===== config.mk =====
export PLATFORM = asap7
export DESIGN_NAME = sys_skew_feeder_flat
export DESIGN_NICKNAME = d
export VERILOG_FILES = /design/src/rtl/sys_skew_feeder_if.sv /design/src/rtl/sys_skew_feeder.sv /design/src/flat_wrapper.sv
export SDC_FILE = /design/constraint.sdc
export NUM_CORES = 1
export LEC_CHECK = 0
export BUFFER_PORTS_ARGS = -buffer_cell BUFx2_ASAP7_75t_R
export CORE_MARGIN = 3
export CORE_UTILIZATION = 50
export CORNER = BC
export CTS_CLUSTER_DIAMETER = 25
export DETAILED_ROUTE_END_ITERATION = 8
export GPL_ROUTABILITY_DRIVEN = 0
export PLACE_DENSITY_LB_ADDON = 0.2
export SLEW_MARGIN = 20
export SYNTH_ARGS = -nofsm -noshare
export SYNTH_HDL_FRONTEND = slang
export SYNTH_SLANG_ARGS = --single-unit
export TNS_END_PERCENT = 1

===== constraint.sdc =====
# times in ps, capacitances in fF
create_clock -name clk -period 480 [get_ports clk]
set_clock_uncertainty 20 [all_clocks]
set_input_delay 24 -clock clk [delete_from_list [all_inputs] [get_ports clk]]
set_output_delay 24 -clock clk [all_outputs]
set_load 10 [all_outputs]

===== src/rtl/sys_skew_feeder_if.sv =====
// rtl/sys_skew_feeder_if.sv - frame control, input and output stream bundle for the skew feeder
interface sys_skew_feeder_if #(
    parameter int ROWS  = 5,
    parameter int DW    = 8,
    parameter int LEN_W = 8
);
    logic                      start;
    logic [LEN_W-1:0]          len;
    logic                      skew_en;
    logic                      ready;
    logic                      in_valid;
    logic [ROWS-1:0][DW-1:0]   in_data;
    logic                      in_ready;
    logic                      stall;
    logic                      out_valid;
    logic [ROWS-1:0][DW-1:0]   out_data;
    logic                      done;

    modport master (
        output start, len, skew_en, in_valid, in_data, stall,
        input  ready, in_ready, out_valid, out_data, done
    );

    modport slave (
        input  start, len, skew_en, in_valid, in_data, stall,
        output ready, in_ready, out_valid, out_data, done
    );
endinterface


===== src/rtl/sys_skew_feeder.sv =====
// rtl/sys_skew_feeder.sv - framed input-skew stage producing the systolic wavefront
module sys_skew_feeder #(
    parameter int ROWS  = 5,
    parameter int DW    = 8,
    parameter int LEN_W = 8
) (
    input  logic              clk,
    input  logic              rst,
    sys_skew_feeder_if.slave  bus
);
    // Lane r owns an r-deep chain; all chains live in one triangular tap array.
    localparam int FW   = (ROWS > 1) ? $clog2(ROWS) : 1;
    localparam int NTAP = (ROWS > 1) ? (ROWS * (ROWS - 1)) / 2 : 1;

    function automatic int tap_base(input int r);
        return (r * (r - 1)) / 2;
    endfunction

    typedef enum logic [1:0] {S_IDLE, S_FEED, S_FLUSH, S_DONE} state_t;

    state_t                  state_q, state_d;
    logic [LEN_W-1:0]        len_q, len_d;
    logic [LEN_W-1:0]        cnt_q, cnt_d;
    logic                    skew_q, skew_d;
    logic [FW-1:0]           fl_q, fl_d;
    logic                    adv;
    logic [ROWS-1:0][DW-1:0] lane_in;
    logic [DW-1:0]           tap_q [NTAP];
    logic [ROWS-1:0][DW-1:0] out_q;
    logic                    out_valid_q;

    // In FLUSH the zero vector is shifted in so chains drain and end cleared.
    assign lane_in      = (state_q == S_FEED) ? bus.in_data : '0;
    assign bus.in_ready = (state_q == S_FEED) && !bus.stall;
    assign adv          = ((state_q == S_FEED) && bus.in_valid && !bus.stall) ||
                          ((state_q == S_FLUSH) && !bus.stall);
    assign bus.ready     = (state_q == S_IDLE);
    assign bus.done      = (state_q == S_DONE);
    assign bus.out_valid = out_valid_q;
    assign bus.out_data  = out_q;

    // Frame controller state and latched frame parameters.
    always_ff @(posedge clk or negedge rst) begin
        if (!rst) begin
            state_q <= S_IDLE;
            len_q   <= '0;
            cnt_q   <= '0;
            skew_q  <= 1'b0;
            fl_q    <= '0;
        end else begin
            state_q <= state_d;
            len_q   <= len_d;
            cnt_q   <= cnt_d;
            skew_q  <= skew_d;
            fl_q    <= fl_d;
        end
    end

    // Next-state: count accepted vectors, then ROWS-1 flush advances when skewing.
    always_comb begin
        state_d = state_q;
        len_d   = len_q;
        cnt_d   = cnt_q;
        skew_d  = skew_q;
        fl_d    = fl_q;
        case (state_q)
            S_IDLE: begin
                if (bus.start) begin
                    len_d   = bus.len;
                    skew_d  = bus.skew_en;
                    cnt_d   = '0;
                    fl_d    = '0;
                    state_d = (bus.len == '0) ? S_DONE : S_FEED;
                end
            end
            S_FEED: begin
                if (adv) begin
                    cnt_d = cnt_q + 1'b1;
                    if (cnt_q + 1'b1 == len_q) begin
                        fl_d    = '0;
                        state_d = (skew_q && (ROWS > 1)) ? S_FLUSH : S_DONE;
                    end
                end
            end
            S_FLUSH: begin
                if (adv) begin
                    fl_d = fl_q + 1'b1;
                    if (fl_q + 1'b1 == FW'(ROWS - 1)) begin
                        state_d = S_DONE;
                    end
                end
            end
            S_DONE: begin
                state_d = S_IDLE;
            end
            default: begin
                state_d = S_IDLE;
            end
        endcase
    end

    // Shift every lane chain by one on each advance while skewing.
    always_ff @(posedge clk or negedge rst) begin
        if (!rst) begin
            for (int i = 0; i < NTAP; i++) begin
                tap_q[i] <= '0;
            end
        end else if (adv && skew_q) begin
            for (int r = 1; r < ROWS; r++) begin
                tap_q[tap_base(r)] <= lane_in[r];
                for (int k = 1; k < r; k++) begin
                    tap_q[tap_base(r) + k] <= tap_q[tap_base(r) + k - 1];
                end
            end
        end
    end

    // Register the wavefront: chain tails when skewing, the raw input in bypass.
    always_ff @(posedge clk or negedge rst) begin
        if (!rst) begin
            out_q       <= '0;
            out_valid_q <= 1'b0;
        end else begin
            out_valid_q <= adv;
            if (adv) begin
                out_q[0] <= lane_in[0];
                for (int r = 1; r < ROWS; r++) begin
                    out_q[r] <= skew_q ? tap_q[tap_base(r) + r - 1] : lane_in[r];
                end
            end
        end
    end
endmodule


===== src/flat_wrapper.sv =====
// flat-port wrapper written by rule: the top's interface ports become plain ports
module sys_skew_feeder_flat 
#(
    parameter int ROWS  = 5,
    parameter int DW    = 8,
    parameter int LEN_W = 8
)
  (clk, rst, bus_start, bus_len, bus_skew_en, bus_in_valid, bus_in_data, bus_stall, bus_ready, bus_in_ready, bus_out_valid, bus_out_data, bus_done);
  sys_skew_feeder_if #(.ROWS(ROWS), .DW(DW), .LEN_W(LEN_W)) bus_i ();
  input  logic clk;
  input  logic rst;
  input wire logic [$bits(bus_i.start)-1:0] bus_start;
  input wire logic [$bits(bus_i.len)-1:0] bus_len;
  input wire logic [$bits(bus_i.skew_en)-1:0] bus_skew_en;
  input wire logic [$bits(bus_i.in_valid)-1:0] bus_in_valid;
  input wire logic [$bits(bus_i.in_data)-1:0] bus_in_data;
  input wire logic [$bits(bus_i.stall)-1:0] bus_stall;
  output wire logic [$bits(bus_i.ready)-1:0] bus_ready;
  output wire logic [$bits(bus_i.in_ready)-1:0] bus_in_ready;
  output wire logic [$bits(bus_i.out_valid)-1:0] bus_out_valid;
  output wire logic [$bits(bus_i.out_data)-1:0] bus_out_data;
  output wire logic [$bits(bus_i.done)-1:0] bus_done;
  assign bus_i.start = bus_start;
  assign bus_i.len = bus_len;
  assign bus_i.skew_en = bus_skew_en;
  assign bus_i.in_valid = bus_in_valid;
  assign bus_i.in_data = bus_in_data;
  assign bus_i.stall = bus_stall;
  assign bus_ready = bus_i.ready;
  assign bus_in_ready = bus_i.in_ready;
  assign bus_out_valid = bus_i.out_valid;
  assign bus_out_data = bus_i.out_data;
  assign bus_done = bus_i.done;
  sys_skew_feeder #(.ROWS(ROWS), .DW(DW), .LEN_W(LEN_W)) u_core (.clk(clk), .rst(rst), .bus(bus_i));
endmodule

===== asap7_excerpts/config.mk =====
# Excerpt of asap7/config.mk
# The design's config.mk overrides what is set with ?=.
export DONT_USE_CELLS          = *x1p*_ASAP7* *xp*_ASAP7*
export DONT_USE_CELLS          += SDF* ICG*
export IO_PLACER_H             ?= M4
export IO_PLACER_V             ?= M5
export MIN_ROUTING_LAYER       ?= M2
export MIN_CLK_ROUTING_LAYER   ?= M4
export MAX_ROUTING_LAYER       ?= M7

===== asap7_excerpts/tech.lef =====
# Excerpt of asap7/lef/asap7_tech_1x_201209.lef
LAYER M1
  TYPE ROUTING ;
  DIRECTION VERTICAL ;
  PITCH 0.036 ;
  WIDTH 0.018 ;
END M1
LAYER M2
  TYPE ROUTING ;
  DIRECTION HORIZONTAL ;
  WIDTH 0.018 ;
  PITCH 0.045 0.036 ;
END M2
LAYER M3
  TYPE ROUTING ;
  DIRECTION VERTICAL ;
  PITCH 0.036 ;
  WIDTH 0.018 ;
END M3
LAYER M4
  TYPE ROUTING ;
  DIRECTION HORIZONTAL ;
  PITCH 0.048 ;
  WIDTH 0.024 ;
END M4
LAYER M5
  TYPE ROUTING ;
  DIRECTION VERTICAL ;
  PITCH 0.048 ;
  WIDTH 0.024 ;
END M5
LAYER M6
  TYPE ROUTING ;
  DIRECTION HORIZONTAL ;
  PITCH 0.064 ;
  WIDTH 0.032 ;
END M6
LAYER M7
  TYPE ROUTING ;
  DIRECTION VERTICAL ;
  PITCH 0.064 ;
  WIDTH 0.032 ;
  TYPE ROUTING ;
  DIRECTION VERTICAL ;
END M7
# Excerpt of asap7/lef/asap7sc7p5t_28_R_1x_220121a.lef
SITE asap7sc7p5t
  CLASS CORE ;
  SIZE 0.054 BY 0.270 ;
END asap7sc7p5t

===== asap7_excerpts/setRC.tcl =====
# Excerpt of asap7/setRC.tcl
# kohm/um and fF/um, for estimates until the routed wires are extracted.
set_layer_rc -layer M2 -resistance 4.62311E-02 -capacitance 1.84542E-01
set_layer_rc -layer M3 -resistance 3.63251E-02 -capacitance 1.53955E-01
set_layer_rc -layer M4 -resistance 2.03083E-02 -capacitance 1.89434E-01
set_layer_rc -layer M5 -resistance 1.93005E-02 -capacitance 1.71593E-01
set_layer_rc -layer M6 -resistance 1.18619E-02 -capacitance 1.76146E-01
set_layer_rc -layer M7 -resistance 1.25311E-02 -capacitance 1.47030E-01
set_wire_rc -signal -resistance 3.23151E-02 -capacitance 1.73323E-01
set_wire_rc -clock -resistance 5.13971E-02 -capacitance 1.44549E-01

===== asap7_excerpts/cells.lib =====
/* Excerpt of the cell library that the flow read, with its values unchanged. It holds, for a
   selection of cell families, the type with the most total area after synthesis of the first run.
   It also covers part of the worst setup path after layout of the first run. Some of that path's
   arcs have their delay table, with only the index points near the path's slews and loads. Where
   several tables fit an arc's edges, the slowest sets its delay; tables that set no delay on this
   path are left out. Units and nominal conditions, the same in each file, are given once.
   Everything else is left out. */
/* asap7/lib/NLDM/asap7sc7p5t_AO_RVT_FF_nldm_211120.lib.gz */
library (asap7sc7p5t_AO_RVT_FF_nldm_211120) {
  delay_model : table_lookup;
  capacitive_load_unit (1,ff);
  leakage_power_unit : "1pW";
  time_unit : "1ps";
  voltage_unit : "1V";
  input_threshold_pct_fall : 50;
  input_threshold_pct_rise : 50;
  nom_temperature : 0;
  nom_voltage : 0.77;
  output_threshold_pct_fall : 50;
  output_threshold_pct_rise : 50;
  slew_lower_threshold_pct_fall : 10;
  slew_lower_threshold_pct_rise : 10;
  slew_upper_threshold_pct_fall : 90;
  slew_upper_threshold_pct_rise : 90;
  operating_conditions (PVT_0P77V_0C) {
    process : 1;
    temperature : 0;
    voltage : 0.77;
  }
  lu_table_template (delay_template_7x7_x1) {
    variable_1 : input_net_transition;
    variable_2 : total_output_net_capacitance;
  }
  cell (AO21x1_ASAP7_75t_R) {
    area : 0.08748;
    leakage_power () {
      value : 82.0151;
    }
    pin (Y) {
      direction : output;
      function : "(A1 * A2) + (B)";
      timing () {
        related_pin : "A1";
        timing_sense : positive_unate;
        timing_type : combinational;
        cell_rise (delay_template_7x7_x1) {
          index_1 ("40, 80");
          index_2 ("1.44, 2.88");
          values ( \
            "18.9863, 23.1403", \
            "21.8306, 26.0481" \
          );
        }
      }
    }
    pin (A1) {
      direction : input;
      capacitance : 0.620008;
    }
    pin (A2) {
      direction : input;
      capacitance : 0.634173;
    }
    pin (B) {
      direction : input;
      capacitance : 0.634463;
    }
  }
}
/* asap7/lib/NLDM/asap7sc7p5t_INVBUF_RVT_FF_nldm_220122.lib.gz */
library (asap7sc7p5t_INVBUF_RVT_FF_nldm_211120) {
  lu_table_template (delay_template_7x7_x1) {
    variable_1 : input_net_transition;
    variable_2 : total_output_net_capacitance;
  }
  cell (BUFx6f_ASAP7_75t_R) {
    area : 0.1458;
    pin (Y) {
      direction : output;
      function : "A";
      timing () {
        related_pin : "A";
        timing_sense : positive_unate;
        timing_type : combinational;
        cell_rise (delay_template_7x7_x1) {
          index_1 ("5, 10, 20");
          index_2 ("23.04, 46.08, 92.16");
          values ( \
            "21.211, 31.6714, 52.4367", \
            "22.7503, 33.1754, 54.0266", \
            "25.3504, 35.7968, 56.5456" \
          );
        }
      }
    }
    pin (A) {
      direction : input;
      capacitance : 1.33316;
    }
  }
  cell (INVx1_ASAP7_75t_R) {
    area : 0.04374;
    pin (Y) {
      direction : output;
      function : "!A";
      timing () {
        related_pin : "A";
        timing_sense : negative_unate;
        timing_type : combinational;
        cell_fall (delay_template_7x7_x1) {
          index_1 ("40, 80");
          index_2 ("1.44, 2.88, 5.76");
          values ( \
            "13.0167, 18.6943, 27.2499", \
            "16.525, 24.021, 35.6269" \
          );
        }
      }
    }
    pin (A) {
      direction : input;
      capacitance : 0.683716;
    }
  }
}
/* asap7/lib/NLDM/asap7sc7p5t_OA_RVT_FF_nldm_211120.lib.gz */
library (asap7sc7p5t_OA_RVT_FF_nldm_211120) {
  lu_table_template (delay_template_7x7_x1) {
    variable_1 : input_net_transition;
    variable_2 : total_output_net_capacitance;
  }
  cell (OA21x2_ASAP7_75t_R) {
    area : 0.10206;
    leakage_power () {
      value : 118.393;
    }
    pin (Y) {
      direction : output;
      function : "(A1 * B) + (A2 * B)";
      timing () {
        related_pin : "B";
        timing_sense : positive_unate;
        timing_type : combinational;
        when : "(A1 * !A2)";
        cell_rise (delay_template_7x7_x1) {
          index_1 ("5, 10, 20");
          index_2 ("1.44, 2.88, 5.76");
          values ( \
            "16.2206, 18.7715, 23.1502", \
            "17.1387, 19.688, 24.067", \
            "18.9316, 21.4773, 25.8598" \
          );
        }
      }
    }
    pin (A1) {
      direction : input;
      capacitance : 0.618357;
    }
    pin (A2) {
      direction : input;
      capacitance : 0.64849;
    }
    pin (B) {
      direction : input;
      capacitance : 0.636321;
    }
  }
}
/* asap7/lib/NLDM/asap7sc7p5t_SIMPLE_RVT_FF_nldm_211120.lib.gz */
library (asap7sc7p5t_SIMPLE_RVT_FF_nldm_250407) {
  lu_table_template (delay_template_7x7) {
    variable_1 : input_net_transition;
    variable_2 : total_output_net_capacitance;
  }
  cell (NAND2x1_ASAP7_75t_R) {
    area : 0.08748;
    pin (Y) {
      direction : output;
      function : "(!A) + (!B)";
      timing () {
        related_pin : "A";
        timing_sense : negative_unate;
        timing_type : combinational;
        cell_rise (delay_template_7x7) {
          index_1 ("20, 40");
          index_2 ("2.88, 5.76, 11.52");
          values ( \
            "18.764, 26.4519, 41.6977", \
            "24.8797, 33.49, 48.736" \
          );
        }
      }
    }
    pin (A) {
      direction : input;
      capacitance : 1.07898;
    }
    pin (B) {
      direction : input;
      capacitance : 1.08055;
    }
  }
}
/* asap7/lib/NLDM/asap7sc7p5t_SEQ_RVT_FF_nldm_220123.lib */
library (asap7sc7p5t_SEQ_RVT_FF_nldm_220123) {
  cell (DFFASRHQNx1_ASAP7_75t_R) {
    area : 0.37908;
    leakage_power () {
      value : 190.671;
    }
    pin (QN) {
      direction : output;
      function : "IQN";
    }
    pin (CLK) {
      direction : input;
      capacitance : 0.503152;
    }
    pin (D) {
      direction : input;
      capacitance : 0.623429;
    }
    pin (RESETN) {
      direction : input;
      capacitance : 0.802909;
    }
    pin (SETN) {
      direction : input;
      capacitance : 1.16446;
    }
    ff (IQN,IQNN) {
      clear : "!SETN";
      clocked_on : "CLK";
      next_state : "!D";
      preset : "!RESETN";
    }
  }
}

**Cells and area after synthesis of the first run, for the excerpt's cell types**

Instances and area:

| cell | number | area of all instances (sq um) |
|---|---|---|
| DFFASRHQNx1 | 143 | 54.208 |
| OA21x2 | 92 | 9.390 |
| AO21x1 | 52 | 4.549 |
| INVx1 | 89 | 3.893 |
| NAND2x1 | 30 | 2.624 |
| BUFx6f | 3 | 0.437 |
| other types (24) | 282 | 26.769 |
| all cells | 691 | 101.870 |

**Slew, load and delay along the final worst setup path of the first run**

With extracted wires. A load is pins plus wire; the timer also models wire resistance, so a delay can differ from the table's value at that load.

- Kind: register to register
- Launch clock arrival: 62.0 ps

Arc by arc:

| cell | timing arc | transitions | input wire delay (ps) | input transition (ps) | fanout | load (fF) | arc delay (ps) |
|---|---|---|---|---|---|---|---|
| DFFASRHQNx1 | CLK -> QN | rise -> rise | 0.0 | 11.7 | 11 | 8.50 | 65.5 |
| INVx1 | A -> Y | rise -> fall | 0.5 | 61.6 | 6 | 5.10 | 29.3 |
| NAND2x1 | A -> Y | fall -> rise | 0.2 | 39.7 | 5 | 4.30 | 28.8 |
| AO21x1 | A1 -> Y | rise -> rise | 0.5 | 46.1 | 1 | 1.52 | 19.6 |
| BUFx6f | A -> Y | rise -> rise | 0.2 | 13.0 | 43 | 37.07 | 26.0 |
| OR2x2 | B -> Y | rise -> rise | 3.3 | 46.4 | 30 | 31.28 | 61.3 |
| BUFx3 | A -> Y | rise -> rise | 1.0 | 103.0 | 19 | 18.72 | 39.2 |
| AO21x1 | B -> Y | rise -> rise | 7.1 | 50.0 | 1 | 0.65 | 17.5 |
| BUFx2 | A -> Y | rise -> rise | 0.0 | 11.1 | 1 | 0.72 | 13.5 |
| OA21x2 | B -> Y | rise -> rise | 0.1 | 5.5 | 1 | 0.68 | 15.0 |

- Arrival: 390.5 ps
- Required time: 506.8 ps
- Slack: 116.3 ps

==> impl_results.md, run 1 <==
* Status: completed
* Most frequent cell after synthesis: DFFASRHQNx1
* Max layer used: M5
* Clk root buf: BUFx4
* Final setup vio count at 0
* Dpl ws at around 140 ps
* H-tree depth at 4
* Max Cap Violations at 0
* Area grow syn2layout at 31.20%
* Crit path time final at approximately 360 ps
* Worst r2r dst: u_core.tap_q[26]$_DFFE_PN0P_
* Critical Path AT at approximately 400 ps
* Chip height at 20.27 um
* Setup crit start kind: flop
* Fin. Hold Viols at 0
* Yosys warns at 1
* Min-Delay Path Depth at 6
* Io pins at between 90 and 100
* Cell area power density at approximately 17000 nW/um^2
* Cells along the critical path: INVx1, NAND2x1, AO21x1, BUFx6f, OR2x2, BUFx3, AO21x1, BUFx2, OA21x2
* # rows at 51
* Most frequent cells after synthesis: DFFASRHQNx1 (143), OA21x2 (92), INVx1 (89)
* Clock Latency Late Sink at 62 ps
* TritonCTS clock tree: built
* Crit-path slowest cell: DFFASRHQNx1
* Hold WC Path Type: input pin to flop
* Via density at about 6.4
* First drt pass iteration count at 4
* Clk slew on worst S/H paths at approximately 12 ps
* Cell Area, Synth at about 100 sq um
* Area leader, netlist: DFFASRHQNx1
* Sink Count at about 140
* Synthesized area per cell at 0.1474 sq um
* R2r startpoint: u_core.state_q[1]$_DFFE_PN0P_
* Initial Utilization at between 50% and 60%
* Fin crit share at between 70 and 80%
* Worst vdd ir at around 0.0045 V
* DP Wirelength at 1.496 mm
* Global-route usage over all layers at just under 7%
* Number of distinct library cells after synthesis at 30
* Slew @ Worst Pin at about 260 ps
* DRT M2 WL at ~800 um
* Total Wirelength at approximately 2.3 mm
* Vias in the first global route at about 7.4k
* First-pass GRT wire length at 3.667 mm
* # diodes at 0
* Final setup margin at 116.3 ps
* Post-route core utilization at between 60% and 70%
* Setup CP Type: flop to flop
* P_leak at a little under 0.07 uW
* Wire per inst at 1.917 um
* Delay of the slowest critical-path stage at about 65 ps
* DR DRC count at 0
* Required time worst endpoint at 507 ps
* Top cells by area, synth: DFFASRHQNx1 (53%), OA21x2 (9.2%), AO21x1 (4.5%), OR3x1 (4.1%), INVx1 (3.8%)
* Sequential fraction of the synthesis area at 53.21%
* Setup Total Neg Slack at 0 ps
* Fin. max-slew vios at 0
* Share of layout cells above drive strength 1 at 41.48%
* Full die area at 411.0 sq um
* Net total in the final layout at roughly 1.1k
* Min-Delay Endpoint: u_core.len_q[5]$_DFFE_PN0P_
* Die Wd at between 20 and 25 um
* Largest net degree at the start of global routing at 73
* Initial DRC Count at 188
* Crit path top cell by count: AO21x1
* RSZ-0062 raised after global routing: no
* Clk buf depth at 2
* Routed wl M3 at roughly 1.2 mm
* Number of port buffers at 97
* Total gr overflow at 0
* Critical path endpoint category: flop
* Worst reg2reg path depth at 9
* Ys async rst share at 100.0%
* Slew HR at 18.57%
* Mapped Cells at a little under 700
* M4 WL at about 210 um
* Post-route antenna net violation count at 0
* Worst Path Max Fanout at 43
* Synth top area share at between 50% and 60%
* Hold_sp: bus_len[5]
* Vias at ~7.7k
* Reg2Reg Setup Slack at ~120 ps
* Core area at between 150 and 200 sq um
* TritonCTS buffer count at 17
* Flops & latches, synth at 143
* Ys flop type: DFFASRHQNx1
* Fmax at 2.749 GHz
[cell usage in the layout, fill, tap and decap left out, types with 7 or more instances in the layout]
| cell | n |
|---|---|
| XNOR2x2 | 7 |
| OAI21x1 | 10 |
| AO32x1 | 9 |
| BUFx2 | 276 |
| OR3x1 | 48 |
| BUFx10 | 16 |
| OA21x2 | 92 |
| NAND2x1 | 30 |
| AO21x1 | 52 |
| AND2x2 | 32 |
| DFFASRHQNx1 | 143 |
| AND3x1 | 42 |
| AOI21x1 | 24 |
| NOR2x1 | 43 |
| TIEHIx1 | 143 |
| INVx1 | 89 |
[kinds of logic after synthesis]
group | share of synthesized area, %
xor gates and xnor gates | 1.589
other | 0.04294
and+or+nand+nor | 18.26
DFF | 53.21
AOI/OAI and AO/OA | 19.41
buffers and inverters | 7.485
[stage by stage]
step / instances / total power [uW] / instance area, sq um / hold slack [ps]
floorplan: 833 / 1650 / 108.1 / -12.90
global placement: 992 / 1775 / 115.3 / 18.40
global route: 1199 / 2343 / 133.7 / 0.4895
CTS: 1199 / 2278 / 133.7 / 0.7348
finish: 1199 / 2274 / 133.7 / 2.612
detailed placement: 994 / 1790 / 115.9 / 8.426
[routing by layer]
layer  GRT usage, %  vias up
M1                -     2913
M2            14.44     4233
M3            14.01      436
M4            2.041       79
M5            2.379        0
M6                0        0
M7                0        -
[flip-flops by register name (all words and copies together) (netlist names)]
name	cells
u_core.bus.out_data	40
u_core.len_q	8
u_core.cnt_q	8
u_core.fl_q	3
u_core.skew_q	1
u_core.tap_q	80
u_core.state_q	2
u_core.bus.out_valid	1
[power by group]
group | switching (uW) | total (uW) | internal [uW]
sequential | 134 | 872 | 738
combinational | 524 | 961 | 437
clock | 172 | 441 | 269
[worst max path at each step]
stage	from	end	slack, ps	cells past startpoint
final	u_core.state_q[1]$_DFFE_PN0P_	u_core.tap_q[26]$_DFFE_PN0P_	116	9
after floorplan	u_core.cnt_q[3]$_DFFE_PN0P_	u_core.state_q[1]$_DFFE_PN0P_	240	6
after global routing	u_core.state_q[1]$_DFFE_PN0P_	u_core.tap_q[24]$_DFFE_PN0P_	105	9
after CTS	u_core.state_q[1]$_DFFE_PN0P_	u_core.tap_q[54]$_DFFE_PN0P_	120	9
after global placement	u_core.state_q[1]$_DFFE_PN0P_	u_core.tap_q[24]$_DFFE_PN0P_	144	8
after detailed placement	u_core.state_q[1]$_DFFE_PN0P_	u_core.tap_q[54]$_DFFE_PN0P_	136	8
[what timing repair did]
| action | 4_1_cts | 5_1_grt |
|---|---|---|
| gates resized for setup | 0 | 0 |
| endpoints found under the hold margin | 188 | 0 |
| hold buffers | 175 | 0 |
| setup buffers | 0 | 0 |
[worst max-delay path, delay by kind of cell, from the launching register on]
kind	cells	cell delay [ps]
AO/OA/AOI/OAI	3	52
buffers and inverters	4	108
flip-flops	1	65
AND/OR/NAND/NOR	2	90
[cell type report]
class,instances,area [sq um]
clock buffers,27,4.724
clock inverters,3,0.2770
fillers,987,61.91
inverters,89,3.893
multi-input cells,411,39.99
flip-flops and latches,143,54.21
well taps,102,2.974
tie cells,143,6.255
repair buffers,281,21.33
Note: power is estimated with default switching activity, not from simulation.
==> run 2: changes to the inputs <==
==> constraint.sdc (replaced) <==
# times in ps, capacitances in fF
create_clock -name clk -period 374 [get_ports clk]
set_clock_uncertainty 20 [all_clocks]
set_input_delay 18.7 -clock clk [delete_from_list [all_inputs] [get_ports clk]]
set_output_delay 18.7 -clock clk [all_outputs]
set_load 10 [all_outputs]
==> run 2 against run 1 <==
Against the previous run:
- fmax grew 4.4%
- count of clock-buffer cells in the layout shrank 2
- combinational power grew 36%
- clock power grew 36%
- sequential power grew 28%
- routed wire length grew 3.0%
- cell count grew 5.1%
- final area grew 3.3%
- flip-flop and latch count is the same
- hold slack lost 0.82 ps
- global-route usage grew 0.053 points
- utilization grew 2.2 points
- critical endpoint is now u_core.tap_q[50]$_DFFE_PN0P_
==> impl_results.md, run 2 (synthesized netlist as in run 1, its figures left out) <==
* Worst path buffer plus inverter count at 5 (+1)
* Initial DRC Count at 176 (-6.4%)
* Clk buf depth at 2 (unchanged)
* Io pins at 98 (unchanged)
* Fin. max-slew vios at 0 (unchanged)
* Clock Latency Late Sink at 62 ps (about the same)
* Crit path time final at 348.3 ps (-15.38 ps)
* DRT M2 WL at 824 um (+1.2%)
* Crit-path slowest cell: DFFASRHQNx1
* Post-route antenna net violation count at 0 (unchanged)
* Wire per inst at 1.879 um (-1.9%)
* Area grow syn2layout at 35.48%
* CTS Hold Bufs at 207 (+18%)
* Filler cell count at 968 (-1.9%)
* Vias at 8033 (+4.9%)
* Delay of the slowest critical-path stage at 65 ps (about the same)
* Total gr overflow at 0 (unchanged)
* Vias in the first global route at 7343 (-0.18%)
* Critical path endpoint category: flop
* Most frequent cells in the layout: BUFx2 (325), DFFASRHQNx1 (143), TIEHIx1 (143)
* # diodes at 0 (unchanged)
* DP Wirelength at 1.494 mm (-0.16%)
* Die Wd at 20.27 um (unchanged)
* Hold WC Path Type: input pin to flop
* Core area at 195.6 sq um (unchanged)
* Biggest register: u_core.tap_q
* Postcts setup bufs at 0 (unchanged)
* Routed wl M3 at 1.203 mm (+3.4%)
* DR DRC count at 0 (unchanged)
* Clk root buf: BUFx4
* CTS resizes at 0 (unchanged)
* Cell area power density at 21990 nW/um^2 (+29%)
* Required time worst endpoint at 401 ps (-106 ps)
* Critical Path AT at 375 ps (-15 ps)
* Final setup vio count at 0 (unchanged)
* Clk slew on worst S/H paths at 13 ps (about the same)
* Number of flip-flops in the largest register at 80 (unchanged)
* Number of port buffers at 97 (unchanged)
* Sink Count at 143 (unchanged)
* Cells along the critical path: INVx1, NAND2x1, AO21x1, BUFx3, OR2x2, BUFx6f, AO21x1, BUFx2, OA21x2, BUFx2
* Slew @ Worst Pin at 209.4 ps (-51.14 ps)
* Fin. Hold Viols at 0 (unchanged)
* Slew HR at 34.56% (+16 points)
* First drt pass iteration count at 3 (-1)
* Worst Path Max Fanout at 51 (+19%)
* Setup Total Neg Slack at 0 ps (unchanged)
* P_leak at 0.07271 uW (+4.4%)
* Setup crit start kind: flop
* Largest net degree at the start of global routing at 62 (-15%)
* Full die area at 411.0 sq um (unchanged)
* Status: completed
* M4 WL at 237 um (+12%)
* RSZ-0062 raised after global routing: no
* Fmax at 2.871 GHz (+4.4%)
* Fin crit share at 93.14% (+17 points)
* Total Wirelength at 2.368 mm (+3.0%)
* Share of layout cells above drive strength 1 at 44.56% (+3.1 points)
* Worst vdd ir at 0.008983 V (+99%)
* Hold_sp: bus_in_data[20]
* CP startpoint: u_core.state_q[1]$_DFFE_PN0P_
* Initial Utilization at 52.09% (unchanged)
* # rows at 51 (unchanged)
* Net total in the final layout at 1199 (+5.2%)
* TritonCTS clock tree: built
* R2r startpoint: u_core.state_q[1]$_DFFE_PN0P_
* H-tree depth at 4 (unchanged)
* Family with the most delay on the worst path: buffers and inverters
* Setup CP Type: flop to flop
* Most common cell after layout, fill and taps aside: BUFx2
* Post-route core utilization at 70.57% (+2.2 points)
* Max Cap Violations at 0 (unchanged)
* First-pass GRT wire length at 3.682 mm (+0.41%)
* Via density at 6.375 (-0.22%)
* Global-route usage over all layers at 6.821% (+0.053 points)
* TritonCTS buffer count at 17 (unchanged)
* Chip height at 20.27 um (unchanged)
==> run 2: cell count changes in the layout (fill, tap and decap cells not counted) <==
cell | previous run | this run
INVx3 | 1 | 5
BUFx12 | 2 | 4
BUFx2 | 276 | 325
INVx4 | 0 | 2
INVx5 | 2 | 0
BUFx3 | 4 | 12
BUFx16f | 2 | 0
==> run 2: report_power, final <==
group / internal, uW / switching, uW / leakage (uW)
logic: 617 / 697 / 0.0502
clock network: 372 / 228 / 0.00500
registers: 948 / 171 / 0.0175
==> run 2: routing by layer <==
layer  vias up  track usage [%]  share of wire (%)
M1        3033                -                  -
M2        4407            14.30                 35
M3         514            14.33                 51
M4          79            2.155                 10
M5           0            2.321                4.3
M6           0                0                  0
M7           -                0                  0
==> run 2: final timing paths <==
path / depth (start not counted) / slack, ps / endpoint
min: 6 / 2 / u_core.bus.out_data[20]$_DFFE_PN0P_
min reg2reg: 1 / 19 / u_core.tap_q[10]$_DFFE_PN0P_
max in group asynchronous: 5 / 265 / u_core.bus.out_data[29]$_DFFE_PN0P_
max: 10 / 26 / u_core.tap_q[50]$_DFFE_PN0P_
min in group asynchronous: 6 / 6 / u_core.tap_q[4]$_DFFE_PN0P_
max reg2reg: 10 / 26 / u_core.tap_q[50]$_DFFE_PN0P_
==> run 2: cell type report <==
| type | instances | area (sq um) | share of cell area (%) |
|---|---|---|---|
| sequential | 143 | 54.21 | 39.28 |
| multi-input combinational | 411 | 39.99 | 28.98 |
| timing repair buffer | 340 | 25.25 | 18.30 |
| tie | 143 | 6.255 | 4.532 |
| clock buffer | 25 | 4.899 | 3.550 |
| inverter | 89 | 3.893 | 2.821 |
| tap | 102 | 2.974 | 2.155 |
| clock inverter | 7 | 0.5395 | 0.3909 |
==> run 2: metrics by stage <==
stage / hold WS, ps / setup slack (ps) / total power, uW / instances / cell area [sq um]
3_5_place_dp: 15.16 / 77.59 / 2293 / 1000 / 116.0
2_1_floorplan: -18.20 / 133.9 / 2118 / 833 / 108.1
4_1_cts: -15.29 / 50.15 / 3030 / 1239 / 136.5
5_1_grt: 0.1230 / 29.71 / 3123 / 1260 / 138.0
6_report: 1.788 / 25.67 / 3034 / 1260 / 138.0
3_3_place_gp: 14.71 / 83.86 / 2278 / 1000 / 116.0
==> run 2: worst reg2reg max path, stage by stage (launching register included) <==
cell and delay, ps:
DFFASRHQNx1 65, INVx1 30, NAND2x1 29, AO21x1 18, BUFx3 25, OR2x2 26, BUFx6f 25, AO21x1 54
BUFx2 13, OA21x2 15, BUFx2 13
==> run 3: changes to the inputs <==
--- a/config.mk
+++ b/config.mk
@@ -13,6 +13,7 @@
 export DETAILED_ROUTE_END_ITERATION = 8
 export GPL_ROUTABILITY_DRIVEN = 0
 export PLACE_DENSITY_LB_ADDON = 0.2
+export SETUP_SLACK_MARGIN = 50.0
 export SLEW_MARGIN = 20
 export SYNTH_ARGS = -nofsm -noshare
 export SYNTH_HDL_FRONTEND = slang
==> run 3 against run 2 <==
Against the previous run:
- flip-flop and latch count did not move
- cell count rose by 0.40%
- fmax rose by 6.2%
- register-to-register slack improved by 20 ps
- critical path depth did not move
==> impl_results.md, run 3 (synthesized netlist as in run 1, its figures left out) <==
* Status: completed
* TritonCTS buffer count at 17 (unchanged)
* Fin. Hold Viols at 0 (unchanged)
* Area grow syn2layout at 35.94%
* First-pass GRT wire length at 3.670 mm (-0.33%)
* Wire per inst at 1.895 um (+0.82%)
* Share of layout cells above drive strength 1 at 44.80% (+0.24 points)
* Setup crit start kind: flop
* Clk root buf: BUFx4
* Most frequent cells in the layout: BUFx2 (323), DFFASRHQNx1 (143), TIEHIx1 (143)
* Vias in the first global route at 7362 (+0.26%)
* Max Cap Violations at 0 (unchanged)
* Net total in the final layout at 1204 (+0.42%)
* Required time worst endpoint at 401 ps (about the same)
* Io pins at 98 (unchanged)
* Full die area at 411.0 sq um (unchanged)
* Filler cell count at 959 (-0.93%)
* Fin. max-slew vios at 0 (unchanged)
* Via density at 6.349 (-0.42%)
* Worst reg2reg path depth at 10 (unchanged)
* Biggest register: u_core.tap_q
* Total gr overflow at 0 (unchanged)
* Worst Path Max Fanout at 51 (unchanged)
* Sink Count at 143 (unchanged)
* Min-Delay Path Depth at 6 (unchanged)
* Slew @ Worst Pin at 198.3 ps (-11.12 ps)
* Cells along the critical path: INVx1, NAND2x1, AO21x1, BUFx3, OR2x2, BUFx6f, AO21x1, BUFx2, OA21x2, BUFx2
* Global-route usage over all layers at 6.807% (-0.014 points)
* Crit-path slowest cell: DFFASRHQNx1
* RSZ-0062 raised after global routing: no
* Clk slew on worst S/H paths at 12 ps (about the same)
* First drt pass iteration count at 4 (+1)
* Fin crit share at 87.68% (-5.5 points)
* Largest net degree at the start of global routing at 62 (unchanged)
* Setup Total Neg Slack at 0 ps (unchanged)
* Core area at 195.6 sq um (unchanged)
* Crit path time final at 327.9 ps (-20.42 ps)
* Initial Utilization at 52.09% (unchanged)
* H-tree depth at 4 (unchanged)
* P_leak at 0.07348 uW (+1.1%)
* DP Wirelength at 1.494 mm (unchanged)
* Setup CP Type: flop to flop
* # rows at 51 (unchanged)
* Clk buf depth at 2 (unchanged)
* Number of flip-flops in the largest register at 80 (unchanged)
* Hold WC Path Type: input pin to flop
* Slew HR at 38.03% (+3.5 points)
* Number of port buffers at 97 (unchanged)
* Worst vdd ir at 0.008788 V (-2.2%)
* Vias at 8031 (-0.025%)
* Final setup vio count at 0 (unchanged)
* # diodes at 0 (unchanged)
* Die Wd at 20.27 um (unchanged)
* Initial DRC Count at 240 (+36%)
* DR DRC count at 0 (unchanged)
* Delay of the slowest critical-path stage at 55 ps (-11 ps)
* Fmax at 3.050 GHz (+6.2%)
* Critical path endpoint category: flop
* Most common cell after layout, fill and taps aside: BUFx2
* Cell area power density at 21600 nW/um^2 (-1.7%)
* Post-route core utilization at 70.81% (+0.24 points)
* Post-route antenna net violation count at 0 (unchanged)
* Total Wirelength at 2.397 mm (+1.2%)
* Chip height at 20.27 um (unchanged)
* TritonCTS clock tree: built
* Critical Path AT at 355 ps (-20 ps)
* Clock Latency Late Sink at 62 ps (about the same)
[run 3: cell count changes in the layout (fill, tap and decap cells not counted), sizes merged]
cell	previous run	this run
BUF	365	370
[run 3: metal layers]
metal	track usage, %	routed length [um]
M7	0	0
M6	0	0
M5	2.408	108
M4	2.136	236
M3	14.18	1213
M2	14.34	839
[run 3: through the flow]
step / cells / instance area (sq um) / worst slack [ps] / power (uW) / hold slack, ps
floorplan: 833 / 108.1 / 133.9 / 2118 / -18.20
global placement: 1000 / 116.0 / 83.86 / 2278 / 14.71
detailed placement: 1000 / 116.0 / 77.59 / 2293 / 15.16
CTS: 1239 / 136.5 / 52.53 / 2988 / -15.29
global route: 1265 / 138.5 / 48.82 / 3079 / -0.1891
finish: 1265 / 138.5 / 46.09 / 2992 / 0.2018
[run 3: path summary, 6_finish.rpt]
kind	from	endpoint	slack (ps)
worst max-delay path	u_core.state_q[1]$_DFFE_PN0P_	u_core.tap_q[29]$_DFFE_PN0P_	46
worst min-delay path	bus_in_data[0]	u_core.bus.out_data[0]$_DFFE_PN0P_	0.2
worst max register to register	u_core.state_q[1]$_DFFE_PN0P_	u_core.tap_q[29]$_DFFE_PN0P_	46
worst min register to register	u_core.tap_q[10]$_DFFE_PN0P_	u_core.tap_q[10]$_DFFE_PN0P_	19
max in group asynchronous	rst	u_core.bus.out_data[29]$_DFFE_PN0P_	268
min in group asynchronous	rst	u_core.tap_q[4]$_DFFE_PN0P_	8
[run 3: worst max-delay path, delay by kind of cell (launching register included)]
kind	cells	cell delay, ps
flops	1	55
buf+inv	5	101
simple gates	2	51
compound gates	3	53
[run 3: where the power goes]
group          internal, uW  switching (uW)
registers               948             170
clock network           372             230
logic                   585             687
[run 3: final cells by class]
| class | count | area [sq um] | share of cell area (%) |
|---|---|---|---|
| tap | 102 | 2.974 | 2.148 |
| clock inverter | 7 | 0.5395 | 0.3896 |
| timing repair buffer | 345 | 25.72 | 18.57 |
| multi-input combinational | 411 | 39.99 | 28.88 |
| tie | 143 | 6.255 | 4.517 |
| sequential | 143 | 54.21 | 39.15 |
| inverter | 89 | 3.893 | 2.811 |
| clock buffer | 25 | 4.899 | 3.538 |
[run 3: repair_timing]
action                                  CTS  global route
setup buffers                             0             7
endpoints found under the setup margin    0            28
hold endpoints to repair                154            10
hold buffers                            207            19
gates resized for setup                   0             0
